This design was run with modified .lib files in place of the original ASAP7 PDK's. Gate delays, capacitances and power were changed (see the excerpt below), so these are not the results of the original ASAP7. The PDK's .lef, .gds and wire RC files are unchanged.

File: config.mk
export PLATFORM = asap7
export DESIGN_NAME = quick_spi_sequencer
export DESIGN_NICKNAME = d
export VERILOG_FILES = /design/src/rtl/quick_spi_sequencer.sv
export SDC_FILE = /design/constraint.sdc
export NUM_CORES = 1
export LEC_CHECK = 0
export ABC_AREA = 1
export BUFFER_PORTS_ARGS = -buffer_cell BUFx2_ASAP7_75t_R
export CORE_MARGIN = 1.2
export CORE_UTILIZATION = 60
export CORNER = TC
export DETAILED_ROUTE_END_ITERATION = 8
export HOLD_SLACK_MARGIN = 2.0
export PLACE_DENSITY = 0.91
export SETUP_SLACK_MARGIN = 15.0
export SLEW_MARGIN = 40
export SYNTH_ARGS = -nofsm -noshare
export SYNTH_HDL_FRONTEND = slang
export SYNTH_SLANG_ARGS = --single-unit
export TC_NLDM_LIB_FILES = /design/modified/asap7sc7p5t_AO_RVT_TT_nldm_211120.lib /design/modified/asap7sc7p5t_INVBUF_RVT_TT_nldm_220122.lib /design/modified/asap7sc7p5t_OA_RVT_TT_nldm_211120.lib /design/modified/asap7sc7p5t_SIMPLE_RVT_TT_nldm_211120.lib /design/modified/asap7sc7p5t_SEQ_RVT_TT_nldm_220123.lib
export TNS_END_PERCENT = 10
File: constraint.sdc
# times in ps, capacitances in fF
create_clock -name clk -period 320 [get_ports clk]
set_clock_uncertainty 20 [all_clocks]
set_input_delay 64 -clock clk [delete_from_list [all_inputs] [get_ports clk]]
set_output_delay 64 -clock clk [all_outputs]
set_load 3 [all_outputs]
File: src/rtl/quick_spi_sequencer.sv
// quick_spi_sequencer: queues SPI read/write commands and issues them one at
// a time to an SPI master, returning read data and flagging stalled transfers.
module quick_spi_sequencer #(
    parameter int INCOMING_DATA_WIDTH   = 8,
    parameter int OUTGOING_DATA_WIDTH   = 16,
    parameter int NUMBER_OF_SLAVES      = 2,
    parameter int CMD_FIFO_DEPTH        = 4,
    parameter int INTER_TRANSACTION_GAP = 2,
    parameter int TIMEOUT_CYCLES        = 1024
) (
    input  logic                           clk,
    input  logic                           reset,

    input  logic                           cmd_valid,
    output logic                           cmd_ready,
    input  logic                           cmd_operation,
    input  logic [NUMBER_OF_SLAVES-1:0]    cmd_slave,
    input  logic [OUTGOING_DATA_WIDTH-1:0] cmd_data,

    output logic                           rsp_valid,
    input  logic                           rsp_ready,
    output logic [INCOMING_DATA_WIDTH-1:0] rsp_data,
    output logic [NUMBER_OF_SLAVES-1:0]    rsp_slave,

    output logic                           spi_enable,
    output logic                           spi_start_transaction,
    output logic                           spi_operation,
    output logic [NUMBER_OF_SLAVES-1:0]    spi_slave,
    output logic [OUTGOING_DATA_WIDTH-1:0] spi_outgoing_data,
    input  logic                           spi_end_of_transaction,
    input  logic [INCOMING_DATA_WIDTH-1:0] spi_incoming_data,

    output logic                           busy,
    output logic                           timeout_error,
    input  logic                           error_clear
);

    localparam int PTR_W = $clog2(CMD_FIFO_DEPTH);
    localparam int CNT_W = PTR_W + 1;
    localparam int TMR_W = $clog2(TIMEOUT_CYCLES + 1);
    localparam int GAP_W = $clog2(INTER_TRANSACTION_GAP + 1);
    localparam int CMD_W = 1 + NUMBER_OF_SLAVES + OUTGOING_DATA_WIDTH;

    localparam logic [CNT_W-1:0] FULL_COUNT = CNT_W'(CMD_FIFO_DEPTH);
    localparam logic [TMR_W-1:0] TMR_LAST   = TMR_W'(TIMEOUT_CYCLES - 1);
    localparam logic [GAP_W-1:0] GAP_LAST   = GAP_W'(INTER_TRANSACTION_GAP - 1);

    typedef enum logic [1:0] {
        IDLE,
        WAIT_EOT,
        RESPOND,
        GAP
    } state_t;

    state_t state;
    state_t state_d;

    logic [CMD_W-1:0]               fifo_mem [CMD_FIFO_DEPTH];
    logic [PTR_W-1:0]               wr_ptr;
    logic [PTR_W-1:0]               rd_ptr;
    logic [CNT_W-1:0]               fifo_count;
    logic                           fifo_full;
    logic                           fifo_empty;
    logic                           push;
    logic                           pop;

    logic [CMD_W-1:0]               head;
    logic                           head_operation;
    logic [NUMBER_OF_SLAVES-1:0]    head_slave;
    logic [OUTGOING_DATA_WIDTH-1:0] head_data;

    logic [TMR_W-1:0]               timer;
    logic [GAP_W-1:0]               gap_count;

    logic [INCOMING_DATA_WIDTH-1:0] cap_data;
    logic [NUMBER_OF_SLAVES-1:0]    cap_slave;

    logic                           capture;
    logic                           load_rsp;
    logic                           timeout_hit;

    assign fifo_full  = (fifo_count == FULL_COUNT);
    assign fifo_empty = (fifo_count == '0);
    assign cmd_ready  = !fifo_full;
    assign push       = cmd_valid && cmd_ready;
    assign busy       = (state != IDLE) || !fifo_empty;

    assign head = fifo_mem[rd_ptr];
    assign {head_operation, head_slave, head_data} = head;

    // Command FIFO pointers and occupancy; a push and a pop may share a cycle.
    always_ff @(posedge clk or posedge reset) begin
        if (reset) begin
            wr_ptr     <= '0;
            rd_ptr     <= '0;
            fifo_count <= '0;
        end else begin
            if (push) begin
                wr_ptr <= wr_ptr + 1'b1;
            end
            if (pop) begin
                rd_ptr <= rd_ptr + 1'b1;
            end
            case ({push, pop})
                2'b10:   fifo_count <= fifo_count + 1'b1;
                2'b01:   fifo_count <= fifo_count - 1'b1;
                default: fifo_count <= fifo_count;
            endcase
        end
    end

    // Command storage; entries are only read after they have been written.
    always_ff @(posedge clk) begin
        if (push) begin
            fifo_mem[wr_ptr] <= {cmd_operation, cmd_slave, cmd_data};
        end
    end

    // Sequencer state register.
    always_ff @(posedge clk or posedge reset) begin
        if (reset) begin
            state <= IDLE;
        end else begin
            state <= state_d;
        end
    end

    // Next state and per-cycle strobes; end of transaction beats timeout.
    always_comb begin
        state_d     = state;
        pop         = 1'b0;
        capture     = 1'b0;
        load_rsp    = 1'b0;
        timeout_hit = 1'b0;
        case (state)
            IDLE: begin
                if (!fifo_empty) begin
                    pop     = 1'b1;
                    state_d = WAIT_EOT;
                end
            end
            WAIT_EOT: begin
                if (spi_end_of_transaction) begin
                    capture = !spi_operation;
                    state_d = spi_operation ? GAP : RESPOND;
                end else if (timer == TMR_LAST) begin
                    timeout_hit = 1'b1;
                    state_d     = GAP;
                end
            end
            RESPOND: begin
                if (!rsp_valid || rsp_ready) begin
                    load_rsp = 1'b1;
                    state_d  = GAP;
                end
            end
            GAP: begin
                if (gap_count == GAP_LAST) begin
                    state_d = IDLE;
                end
            end
            default: begin
                state_d = IDLE;
            end
        endcase
    end

    // Timeout counter restarts with each issue; gap counter runs only in GAP.
    always_ff @(posedge clk or posedge reset) begin
        if (reset) begin
            timer     <= '0;
            gap_count <= '0;
        end else begin
            if (pop) begin
                timer <= '0;
            end else if (state == WAIT_EOT) begin
                timer <= timer + 1'b1;
            end
            if (state != GAP) begin
                gap_count <= '0;
            end else begin
                gap_count <= gap_count + 1'b1;
            end
        end
    end

    // Drive the SPI master; the command fields hold until the next issue.
    always_ff @(posedge clk or posedge reset) begin
        if (reset) begin
            spi_enable            <= 1'b0;
            spi_start_transaction <= 1'b0;
            spi_operation         <= 1'b0;
            spi_slave             <= '0;
            spi_outgoing_data     <= '0;
        end else begin
            spi_enable            <= 1'b1;
            spi_start_transaction <= pop;
            if (pop) begin
                spi_operation     <= head_operation;
                spi_slave         <= head_slave;
                spi_outgoing_data <= head_data;
            end
        end
    end

    // Hold read data from the end-of-transaction cycle until it can be sent.
    always_ff @(posedge clk or posedge reset) begin
        if (reset) begin
            cap_data  <= '0;
            cap_slave <= '0;
        end else if (capture) begin
            cap_data  <= spi_incoming_data;
            cap_slave <= spi_slave;
        end
    end

    // Response register; a fresh load on a handshake keeps rsp_valid high.
    always_ff @(posedge clk or posedge reset) begin
        if (reset) begin
            rsp_valid <= 1'b0;
            rsp_data  <= '0;
            rsp_slave <= '0;
        end else if (load_rsp) begin
            rsp_valid <= 1'b1;
            rsp_data  <= cap_data;
            rsp_slave <= cap_slave;
        end else if (rsp_ready) begin
            rsp_valid <= 1'b0;
        end
    end

    // Sticky timeout flag; a new timeout overrides a same-cycle clear.
    always_ff @(posedge clk or posedge reset) begin
        if (reset) begin
            timeout_error <= 1'b0;
        end else if (timeout_hit) begin
            timeout_error <= 1'b1;
        end else if (error_clear) begin
            timeout_error <= 1'b0;
        end
    end

endmodule
File: asap7_excerpts/config.mk
# Some lines of asap7/config.mk
# The design's config.mk overrides what is set with ?=.
export DONT_USE_CELLS          = *x1p*_ASAP7* *xp*_ASAP7*
export DONT_USE_CELLS          += SDF* ICG*
export MIN_ROUTING_LAYER       ?= M2
export MIN_CLK_ROUTING_LAYER   ?= M4
export MAX_ROUTING_LAYER       ?= M7
File: asap7_excerpts/tech.lef
# Some lines of asap7/lef/asap7_tech_1x_201209.lef
LAYER M2
  TYPE ROUTING ;
  DIRECTION HORIZONTAL ;
  WIDTH 0.018 ;
  PITCH 0.045 0.036 ;
END M2
LAYER M3
  TYPE ROUTING ;
  DIRECTION VERTICAL ;
  PITCH 0.036 ;
  WIDTH 0.018 ;
END M3
LAYER M4
  TYPE ROUTING ;
  DIRECTION HORIZONTAL ;
  PITCH 0.048 ;
  WIDTH 0.024 ;
END M4
LAYER M5
  TYPE ROUTING ;
  DIRECTION VERTICAL ;
  PITCH 0.048 ;
  WIDTH 0.024 ;
END M5
LAYER M6
  TYPE ROUTING ;
  DIRECTION HORIZONTAL ;
  PITCH 0.064 ;
  WIDTH 0.032 ;
END M6
LAYER M7
  TYPE ROUTING ;
  DIRECTION VERTICAL ;
  PITCH 0.064 ;
  WIDTH 0.032 ;
  TYPE ROUTING ;
  DIRECTION VERTICAL ;
END M7
# Some lines of asap7/lef/asap7sc7p5t_28_R_1x_220121a.lef
SITE asap7sc7p5t
  CLASS CORE ;
  SIZE 0.054 BY 0.270 ;
END asap7sc7p5t
File: asap7_excerpts/setRC.tcl
# Some lines of asap7/setRC.tcl
# Resistance in kohm and capacitance in fF, per um of wire. Final timing uses extracted values instead.
set_layer_rc -layer M2 -resistance 4.62311E-02 -capacitance 1.84542E-01
set_layer_rc -layer M3 -resistance 3.63251E-02 -capacitance 1.53955E-01
set_layer_rc -layer M4 -resistance 2.03083E-02 -capacitance 1.89434E-01
set_layer_rc -layer M5 -resistance 1.93005E-02 -capacitance 1.71593E-01
set_layer_rc -layer M6 -resistance 1.18619E-02 -capacitance 1.76146E-01
set_layer_rc -layer M7 -resistance 1.25311E-02 -capacitance 1.47030E-01
set_wire_rc -signal -resistance 3.23151E-02 -capacitance 1.73323E-01
set_wire_rc -clock -resistance 5.13971E-02 -capacitance 1.44549E-01
File: asap7_excerpts/modified/cells.lib
/* Modified .lib (not the original ASAP7 values) */
/* Excerpt of the modified library that the flow read. It holds, for a selection of cell families,
   the type with the most total area after synthesis. Some cells of the worst setup path after
   synthesis are included. Some of that path's arcs have their delay table, with only the index
   points near the path's slews and loads. Where several tables fit an arc's edges, the slowest sets
   its delay; tables that set no delay on this path are left out. Further tables are examples, with
   their first few index points only. All files have the units and conditions of the first.
   Everything else is left out. */
/* /design/modified/asap7sc7p5t_AO_RVT_TT_nldm_211120.lib (modified) */
library (asap7sc7p5t_AO_RVT_TT_nldm_211120) {
  delay_model : table_lookup;
  capacitive_load_unit (1,ff);
  leakage_power_unit : "1pW";
  time_unit : "1ps";
  voltage_unit : "1V";
  nom_voltage : 0.7;
  lu_table_template (delay_template_7x7_x1) {
    variable_1 : input_net_transition;
    variable_2 : total_output_net_capacitance;
  }
  cell (AO21x1_ASAP7_75t_R) {
    area : 0.08748;
    leakage_power () {
      value : 95.8531;
    }
    pin (Y) {
      direction : output;
      function : "(A1 * A2) + (B)";
      max_capacitance : 46.08;
      timing () {
        related_pin : "A1";
        timing_sense : positive_unate;
        timing_type : combinational;
        cell_rise (delay_template_7x7_x1) {
          index_1 ("5, 10");
          index_2 ("0.72, 1.44, 2.88");
          values ( \
            "15.1456, 18.1183, 23.5201", \
            "16.152, 19.1233, 24.52" \
          );
        }
      }
    }
    pin (A1) {
      direction : input;
      capacitance : 0.722832;
      rise_capacitance : 0.722832;
      fall_capacitance : 0.711723;
    }
    pin (A2) {
      direction : input;
      capacitance : 0.741026;
      rise_capacitance : 0.741026;
      fall_capacitance : 0.740493;
    }
    pin (B) {
      direction : input;
      capacitance : 0.741958;
      rise_capacitance : 0.733863;
      fall_capacitance : 0.741958;
    }
  }
}
/* /design/modified/asap7sc7p5t_INVBUF_RVT_TT_nldm_220122.lib (modified) */
library (asap7sc7p5t_INVBUF_RVT_TT_nldm_211120) {
  lu_table_template (delay_template_7x7_x1) {
    variable_1 : input_net_transition;
    variable_2 : total_output_net_capacitance;
  }
  cell (BUFx12f_ASAP7_75t_R) {
    area : 0.26244;
    leakage_power () {
      value : 638.465;
    }
    pin (Y) {
      direction : output;
      function : "A";
      max_capacitance : 368.64;
    }
    pin (A) {
      direction : input;
      capacitance : 3.13946;
      rise_capacitance : 3.13946;
      fall_capacitance : 3.13749;
    }
  }
  cell (BUFx3_ASAP7_75t_R) {
    area : 0.08748;
    pin (Y) {
      direction : output;
      function : "A";
      max_capacitance : 92.16;
      timing () {
        related_pin : "A";
        timing_sense : positive_unate;
        timing_type : combinational;
        cell_fall (delay_template_7x7_x1) {
          index_1 ("10, 20, 40");
          index_2 ("2.88, 5.76, 11.52, 23.04");
          values ( \
            "23.4457, 27.7289, 35.3357, 49.8107", \
            "27.6295, 31.889, 39.3028, 53.7645", \
            "34.8357, 39.2364, 46.8714, 61.1968" \
          );
        }
      }
    }
    pin (A) {
      direction : input;
      capacitance : 0.843651;
      rise_capacitance : 0.843651;
      fall_capacitance : 0.843618;
    }
  }
  cell (INVx1_ASAP7_75t_R) {
    area : 0.04374;
    leakage_power () {
      value : 65.9949;
    }
    pin (Y) {
      direction : output;
      function : "!A";
      max_capacitance : 46.08;
      timing () {
        related_pin : "A";
        timing_sense : negative_unate;
        timing_type : combinational;
        cell_fall (delay_template_7x7_x1) {
          index_1 ("10, 20, 40");
          index_2 ("0.72, 1.44, 2.88");
          values ( \
            "5.24485, 6.90853, 10.089", \
            "6.87215, 9.09452, 12.5132", \
            "9.02292, 12.1194, 16.7166" \
          );
        }
      }
    }
    pin (A) {
      direction : input;
      capacitance : 0.750113;
      rise_capacitance : 0.750113;
      fall_capacitance : 0.749773;
    }
  }
}
/* /design/modified/asap7sc7p5t_OA_RVT_TT_nldm_211120.lib (modified) */
library (asap7sc7p5t_OA_RVT_TT_nldm_211120) {
  lu_table_template (delay_template_7x7_x1) {
    variable_1 : input_net_transition;
    variable_2 : total_output_net_capacitance;
  }
  power_lut_template (power_template_7x7_x1) {
    variable_1 : input_transition_time;
    variable_2 : total_output_net_capacitance;
  }
  cell (OA21x2_ASAP7_75t_R) {
    area : 0.10206;
    leakage_power () {
      value : 110.25;
    }
    pin (Y) {
      direction : output;
      function : "(A1 * B) + (A2 * B)";
      max_capacitance : 92.16;
      timing () {
        related_pin : "B";
        timing_sense : positive_unate;
        timing_type : combinational;
        when : "(A1 * !A2)";
        cell_rise (delay_template_7x7_x1) {
          index_1 ("10, 20, 40");
          index_2 ("1.44, 2.88");
          values ( \
            "15.8311, 18.3675", \
            "17.4104, 19.9427", \
            "20.2137, 22.7768" \
          );
        }
      }
      internal_power () {
        related_pin : "B";
        when : "(!A1 * A2)";
        rise_power (power_template_7x7_x1) {
          index_1 ("5, 10");
          index_2 ("1.44, 2.88, 5.76");
          values ( \
            "0.101263, 0.106156, 0.111121", \
            "0.0991041, 0.10385, 0.108942" \
          );
        }
      }
    }
    pin (A1) {
      direction : input;
      capacitance : 0.549137;
      rise_capacitance : 0.541674;
      fall_capacitance : 0.549137;
    }
    pin (A2) {
      direction : input;
      capacitance : 0.579042;
      rise_capacitance : 0.578085;
      fall_capacitance : 0.579042;
    }
    pin (B) {
      direction : input;
      capacitance : 0.566927;
      rise_capacitance : 0.566927;
      fall_capacitance : 0.55946;
    }
  }
}
/* /design/modified/asap7sc7p5t_SIMPLE_RVT_TT_nldm_211120.lib (modified) */
library (asap7sc7p5t_SIMPLE_RVT_TT_nldm_211120) {
  lu_table_template (delay_template_7x7_x1) {
    variable_1 : input_net_transition;
    variable_2 : total_output_net_capacitance;
  }
  power_lut_template (power_template_7x7_x1) {
    variable_1 : input_transition_time;
    variable_2 : total_output_net_capacitance;
  }
  cell (AND2x2_ASAP7_75t_R) {
    area : 0.08748;
    leakage_power () {
      value : 145.292;
    }
    pin (Y) {
      direction : output;
      function : "(A * B)";
      max_capacitance : 92.16;
      timing () {
        related_pin : "A";
        timing_sense : positive_unate;
        timing_type : combinational;
        cell_rise (delay_template_7x7_x1) {
          index_1 ("5, 10, 20");
          index_2 ("1.44, 2.88, 5.76");
          values ( \
            "21.1913, 25.099, 31.8882", \
            "22.5123, 26.4082, 33.2235", \
            "25.0299, 28.9191, 35.717" \
          );
        }
      }
    }
    pin (A) {
      direction : input;
      capacitance : 0.463993;
      rise_capacitance : 0.463993;
      fall_capacitance : 0.451299;
    }
    pin (B) {
      direction : input;
      capacitance : 0.505269;
      rise_capacitance : 0.504984;
      fall_capacitance : 0.505269;
    }
  }
  cell (NAND2x1_ASAP7_75t_R) {
    area : 0.08748;
    leakage_power () {
      value : 72.076;
    }
    pin (Y) {
      direction : output;
      function : "(!A) + (!B)";
      max_capacitance : 46.08;
      internal_power () {
        related_pin : "B";
        rise_power (power_template_7x7_x1) {
          index_1 ("5, 10");
          index_2 ("0.72, 1.44, 2.88");
          values ( \
            "0.141543, 0.147174, 0.151734", \
            "0.135975, 0.140386, 0.145489" \
          );
        }
      }
    }
    pin (A) {
      direction : input;
      capacitance : 1.03969;
      rise_capacitance : 1.03969;
      fall_capacitance : 1.00167;
    }
    pin (B) {
      direction : input;
      capacitance : 1.03985;
      rise_capacitance : 1.03829;
      fall_capacitance : 1.03985;
    }
  }
  cell (NAND2x2_ASAP7_75t_R) {
    area : 0.1458;
    pin (Y) {
      direction : output;
      function : "(!A) + (!B)";
      max_capacitance : 92.16;
      timing () {
        related_pin : "B";
        timing_sense : negative_unate;
        timing_type : combinational;
        cell_fall (delay_template_7x7_x1) {
          index_1 ("10, 20, 40");
          index_2 ("2.88, 5.76, 11.52, 23.04");
          values ( \
            "7.74721, 10.8648, 16.9907, 29.2216", \
            "9.8232, 13.2321, 19.2996, 31.6031", \
            "12.6291, 17.2701, 24.3665, 36.6011" \
          );
        }
      }
    }
    pin (A) {
      direction : input;
      capacitance : 2.01815;
      rise_capacitance : 2.01815;
      fall_capacitance : 1.93992;
    }
    pin (B) {
      direction : input;
      capacitance : 2.1415;
      rise_capacitance : 2.14005;
      fall_capacitance : 2.1415;
    }
  }
  cell (NOR2x1_ASAP7_75t_R) {
    area : 0.08748;
    leakage_power () {
      value : 60.7265;
    }
    pin (Y) {
      direction : output;
      function : "(!A * !B)";
      max_capacitance : 46.08;
      timing () {
        related_pin : "A";
        timing_sense : negative_unate;
        timing_type : combinational;
        cell_rise (delay_template_7x7_x1) {
          index_1 ("5, 10");
          index_2 ("0.72, 1.44, 2.88");
          values ( \
            "8.83134, 11.501, 16.7604", \
            "10.2621, 12.9529, 18.2395" \
          );
        }
      }
    }
    pin (A) {
      direction : input;
      capacitance : 1.22166;
      rise_capacitance : 1.17577;
      fall_capacitance : 1.22166;
    }
    pin (B) {
      direction : input;
      capacitance : 1.24096;
      rise_capacitance : 1.24096;
      fall_capacitance : 1.23795;
    }
  }
  cell (OR2x2_ASAP7_75t_R) {
    area : 0.08748;
    leakage_power () {
      value : 174.216;
    }
    pin (Y) {
      direction : output;
      function : "(A) + (B)";
      max_capacitance : 92.16;
      timing () {
        related_pin : "A";
        timing_sense : positive_unate;
        timing_type : combinational;
        cell_rise (delay_template_7x7_x1) {
          index_1 ("5, 10, 20");
          index_2 ("1.44, 2.88, 5.76");
          values ( \
            "11.7748, 13.9218, 17.7626", \
            "12.8975, 15.0547, 18.8972", \
            "15.0405, 17.1698, 21.0108" \
          );
        }
      }
    }
    pin (A) {
      direction : input;
      capacitance : 0.714471;
      rise_capacitance : 0.698596;
      fall_capacitance : 0.714471;
    }
    pin (B) {
      direction : input;
      capacitance : 0.734277;
      rise_capacitance : 0.734277;
      fall_capacitance : 0.732578;
    }
  }
  cell (TIEHIx1_ASAP7_75t_R) {
    area : 0.04374;
    leakage_power () {
      value : 0.973285;
    }
    pin (H) {
      direction : output;
      function : "1";
    }
  }
  cell (XOR2x2_ASAP7_75t_R) {
    area : 0.16038;
    leakage_power () {
      value : 258.439;
    }
    pin (Y) {
      direction : output;
      function : "(A * !B) + (!A * B)";
      max_capacitance : 92.16;
      timing () {
        related_pin : "A";
        timing_sense : positive_unate;
        timing_type : combinational;
        when : "!B";
        cell_rise (delay_template_7x7_x1) {
          index_1 ("5, 10, 20");
          index_2 ("1.44, 2.88");
          values ( \
            "23.9652, 28.0296", \
            "25.2202, 29.2818", \
            "27.5473, 31.5899" \
          );
        }
      }
    }
    pin (A) {
      direction : input;
      capacitance : 1.16025;
      rise_capacitance : 1.05733;
      fall_capacitance : 1.16025;
    }
    pin (B) {
      direction : input;
      capacitance : 1.22476;
      rise_capacitance : 1.22476;
      fall_capacitance : 1.21506;
    }
  }
}
/* /design/modified/asap7sc7p5t_SEQ_RVT_TT_nldm_220123.lib (modified) */
library (asap7sc7p5t_SEQ_RVT_TT_nldm_220123) {
  lu_table_template (delay_template_7x7) {
    variable_1 : input_net_transition;
    variable_2 : total_output_net_capacitance;
  }
  power_lut_template (passive_power_template_7x1) {
    variable_1 : input_transition_time;
  }
  cell (DFFASRHQNx1_ASAP7_75t_R) {
    area : 0.37908;
    leakage_power () {
      value : 184.675;
    }
    pin (QN) {
      direction : output;
      function : "IQN";
      max_capacitance : 46.08;
      timing () {
        related_pin : "CLK";
        timing_sense : non_unate;
        timing_type : rising_edge;
        cell_fall (delay_template_7x7) {
          index_1 ("5, 10");
          index_2 ("2.88, 5.76, 11.52");
          values ( \
            "55.1172, 66.1291, 83.8532", \
            "56.5352, 67.5471, 85.2751" \
          );
        }
      }
    }
    pin (CLK) {
      direction : input;
      capacitance : 0.652688;
      rise_capacitance : 0.652688;
      fall_capacitance : 0.650145;
      internal_power () {
        when : "(!D * !RESETN * !SETN * !QN)";
        rise_power (passive_power_template_7x1) {
          index_1 ("5, 10, 20");
          values ( \
            "0.141517, 0.139977, 0.137391" \
          );
        }
      }
    }
    pin (D) {
      direction : input;
      capacitance : 0.791967;
      rise_capacitance : 0.791967;
      fall_capacitance : 0.787845;
    }
    pin (RESETN) {
      direction : input;
      capacitance : 1.0431;
      rise_capacitance : 1.0431;
      fall_capacitance : 1.03963;
    }
    pin (SETN) {
      direction : input;
      capacitance : 1.52202;
      rise_capacitance : 1.51891;
      fall_capacitance : 1.52202;
    }
    ff (IQN,IQNN) {
      clear : "!SETN";
      clocked_on : "CLK";
      next_state : "!D";
      preset : "!RESETN";
    }
  }
}
(results with the modified .lib)
The excerpt's cells in the synthesized netlist
{"cell": "DFFASRHQNx1", "n": 65, "total_area_um2": 24.640}
{"cell": "NAND2x1", "n": 145, "total_area_um2": 12.685}
{"cell": "OA21x2", "n": 120, "total_area_um2": 12.247}
{"cell": "AO21x1", "n": 67, "total_area_um2": 5.861}
{"cell": "INVx1", "n": 76, "total_area_um2": 3.324}
{"cell": "BUFx12f", "n": 8, "total_area_um2": 2.100}
{"cell": "OR2x2", "n": 16, "total_area_um2": 1.400}
{"cell": "AND2x2", "n": 9, "total_area_um2": 0.787}
{"cell": "NOR2x1", "n": 9, "total_area_um2": 0.787}
{"cell": "XOR2x2", "n": 4, "total_area_um2": 0.642}
{"cell": "NAND2x2", "n": 4, "total_area_um2": 0.583}
{"cell": "BUFx3", "n": 3, "total_area_um2": 0.262}
{"cell": "TIEHIx1", "n": 1, "total_area_um2": 0.044}
{"cell": "other types (17)", "n": 158, "total_area_um2": 30.895}
{"cell": "total", "n": 685, "total_area_um2": 96.257}

Worst setup path after synthesis, arc by arc
No wires, ideal clock.
{"block": "synth_launch", "path_kind": "register -> register", "launch_clock_arrival_ps": 0.0}
{"cell": "DFFASRHQNx1", "arc": "CLK -> QN", "edges": "rise -> fall", "input_slew_ps": 0.0, "load_fF": 4.16, "arc_delay_ps": 58.6}
{"cell": "NAND2x1", "arc": "A -> Y", "edges": "fall -> rise", "input_slew_ps": 37.9, "load_fF": 1.79, "arc_delay_ps": 19.4}
{"cell": "INVx1", "arc": "A -> Y", "edges": "rise -> fall", "input_slew_ps": 21.2, "load_fF": 1.78, "arc_delay_ps": 10.1}
{"cell": "NAND2x1", "arc": "B -> Y", "edges": "fall -> rise", "input_slew_ps": 11.4, "load_fF": 3.38, "arc_delay_ps": 15.9}
{"cell": "NAND2x2", "arc": "B -> Y", "edges": "rise -> fall", "input_slew_ps": 29.5, "load_fF": 6.62, "arc_delay_ps": 16.1}
{"cell": "BUFx12f", "arc": "A -> Y", "edges": "fall -> fall", "input_slew_ps": 20.7, "load_fF": 10.70, "arc_delay_ps": 27.2}
{"cell": "BUFx3", "arc": "A -> Y", "edges": "fall -> fall", "input_slew_ps": 13.5, "load_fF": 6.71, "arc_delay_ps": 30.4}
{"cell": "NAND2x1", "arc": "B -> Y", "edges": "fall -> rise", "input_slew_ps": 22.3, "load_fF": 0.57, "arc_delay_ps": 9.7}
{"cell": "OA21x2", "arc": "B -> Y", "edges": "rise -> rise", "input_slew_ps": 11.7, "load_fF": 0.79, "arc_delay_ps": 15.0}
{"block": "synth_capture", "t_arrival_ps": 202.4, "required_time_ps": 284.9, "slack_ps": 82.4}

(results with the modified .lib)
==> results_dict.tcl <==
set metrics [dict create \
    rrSetupSlack_ps 29 \
    post_route_cells_drive_above_1_share_pct 41.9 \
    crit_type "flip-flop to output pin" \
    cap_violations 0 \
    vdd_drop_max_mv 6.81 \
    crit_chain "NAND2x1 -> INVx1 -> NAND2x1 -> NOR2x1 -> INVx1 -> BUFx3" \
    grt_pass1_wl_mm 2.93 \
    cp_top_family "flip-flops" \
    via_per_inst 6.46 \
    period_minus_slack_ps 338 \
    ant_nets 0 \
    rsz0062_at_grt "yes" \
    post-route-period-util_pct 106 \
    cts_tree "done" \
    cts_root_buffer "BUFx4" \
    first_pass_iters 4 \
    critPathMaxStageDelay_ps 55 \
    slew_headroom_pct 56.3 \
    hold_viol 0 \
    design_area_um2 116 \
    cts_buffers 17 \
    syn_inst 685 \
    overflow 0 \
    p_leak_nw 65.4 \
    areaGrowthSynthToFinish_pct 21.0 \
    wl_per_cell_um 1.72 \
    drcViolationCount 0 \
    r2r-start "fifo_count[0]" \
    routed_wl_mm 1.77 \
    path_max_fanout 2 \
    synth_warnings 1 \
    power_density_nw_per_um2 21700 \
    clockBufferDepth 2 \
    grt_max_degree 40 \
    dr_total_vias 6645 \
    yosysUniqueCellTypes 30 \
    yosys.area_share.simple_pct 19.0 \
    n_antenna_cell 0 \
    die_h_um 15.1 \
    die_w_um 15.1 \
    synth_comb_area_leader "compound AO/OA/AOI/OAI gates" \
    crit_required_ps 236 \
    multi_input_area_um2 41.1 \
    io_pins 68 \
    total_power_mw 2.52 \
    worstPathArrival_ps 254 \
    fillCellCount 648 \
    async_reset_ff_share_pct 46.1 \
    synth.avg_cell_area_um2 0.141 \
    core_area_um2 156 \
    worst_pin_slew_ps 140 \
    initial_core_util_pct 61.6 \
    start_kind "flip-flop" \
    synth.top_cell.area_share_pct 25.6 \
    critPathBufInv 3 \
    endpoint_kind "output pin" \
    grtUsageTotal_pct 9.72 \
    max_clock_freq_ghz 2.96 \
    grt_pass1_vias 6378 \
    status "finished, violations left" \
    initialDrtViolationCount 145 \
    ys_ff_latch 141 \
    crit_path_top_delay_cell "DFFASRHQNx1" \
    yosysMostFrequentCell "NAND2x1" \
    rr_worst_depth 8 \
    synthTopCellsByArea "DFFASRHQNx1 26%, DFFHQNx1 23%, NAND2x1 13%" \
    cts_max_level 4 \
    yosys.area.top_type "DFFASRHQNx1" \
    seq_area_um2 46.8 \
    synth_compound_gate_area_share_pct 22.7 \
    num_rows 46 \
    clkLatencyLatePin_ps 113 \
    setup_violations 2 \
    r2r-end "fifo_mem[1][13]" \
    clkTransAtPathRegs_ps 21 \
    portBuffers 67 \
    synth_flop_cell "DFFHQNx1" \
    clkSinkCount 141 \
    syn_area_um2 96.3 \
    place_congestion 0.540 \
    synth_common_cells "145 x NAND2x1, 120 x OA21x2, 76 x DFFHQNx1, 76 x INVx1, 67 x AO21x1" \
    nNetsFinal 956 \
    fin_ws_ps -17.7 \
    hp-class "input port to asynchronous set/reset pin" \
    hpwl_mm 1.13 \
    drv_slew 0 \
    placed_cell_area_um2 103 \
    synth_xor_area_share_pct 1.00 \
    seq_area_frac_synth_pct 48.6 \
    violations "negative setup slack" \
    synthAdderAreaFrac_pct 0 \
    die_area_um2 227 \
]
[worst min-delay path: cells and delay by family]
family	cells	cell delay, ps
buffers and inverters	4	99
[per-layer routing]
metal / part of all wire (%) / wire, µm / GRT usage, %
M4: 8.7 / 153 / 2.44
M7: 0 / 0 / 0
M3: 52 / 921 / 20.6
M2: 37 / 649 / 21.4
M5: 2.5 / 44 / 2.75
M6: 0 / 0 / 0
[cell families (layout without fill, tap and decap cells)]
family / Yosys count / in the layout
AO/OA/AOI/OAI: 217 / 217
AND/OR/NAND/NOR: 203 / 203
flip-flops: 141 / 141
buffers and inverters: 117 / 303
XOR/XNOR: 6 / 6
other: 1 / 66
[flip-flops by register name, summed over array words and instances, names as in the netlist, 2 cells and up]
signal and count:
rsp_slave 2, gap_count 2, fifo_count 3, state 2, rd_ptr 2, rsp_data 8, spi_outgoing_data 16, spi_slave 2
cap_slave 2, wr_ptr 2, fifo_mem 76, cap_data 8, timer 11
[cell type report]
class | count | share of cell area, %
clock inverter | 13 | 1.08
multi-input combinational | 426 | 35.3
tie | 66 | 2.48
sequential | 141 | 40.2
clock buffer | 19 | 3.09
timing repair buffer | 189 | 12.4
inverter | 82 | 3.19
tap | 92 | 2.30
[per-stage QoR]
step / cells / hold WS [ps] / setup TNS, ps / worst slack [ps] / util, %
floorplan: 750 / 24.0 / 0 / 73.5 / -
global placement: 880 / 25.3 / 0 / 61.5 / 65.7
detailed placement: 883 / 27.5 / 0 / 53.5 / 66.0
CTS: 1022 / 3.48 / -53.6 / -40.9 / 74.2
global route: 1028 / 2.04 / -55.6 / -31.8 / 74.5
finish: 1028 / 4.58 / -29.6 / -17.7 / 74.5
[layout by cell type (no fill, tap or decap), types with 4 or more instances in the layout]
master       Yosys  layout
BUFx2           17     170
NAND2x1        145     145
OA21x2         120     120
DFFHQNx1        76      76
INVx1           76      75
AO21x1          67      67
TIEHIx1          1      66
DFFASRHQNx1     65      65
OAI21x1         22      22
OR2x2           16      16
BUFx10           0      16
BUFx3            3      13
OR3x1           11      11
INVx2            5       9
NOR2x1           9       9
AND2x2           9       9
BUFx6f           7       6
OR3x2            5       5
NAND2x2          4       4
OAI22x1          4       4
INVx4            1       4
XOR2x2           4       4
INVx3            0       4
[worst max path at each step]
stage	cells after the start	startpoint	end
6_report	6	fifo_count[1]	busy
3_3_place_gp	6	state[0]	timer[3]
3_5_place_dp	6	state[0]	timer[3]
2_1_floorplan	1	reset	cap_data[0]
4_1_cts	6	fifo_count[1]	busy
5_1_grt	6	fifo_count[0]	busy
[power by group]
part / internal (mW) / leakage [nW] / switching, mW
logic: 0.560 / 41.5 / 0.771
clock network: 0.244 / 5.64 / 0.276
registers: 0.479 / 18.2 / 0.194
[timing repair]
item | CTS | global route
resized for setup | 4 | 0
setup buffers | 2 | 6
pin swaps | 2 | 1
endpoints found under the setup margin | 2 | 2
cloned | 0 | 0
hold buffers | 105 | 0
endpoints found under the hold margin | 119 | 0
No activity file was read; power rests on OpenSTA's default activity.
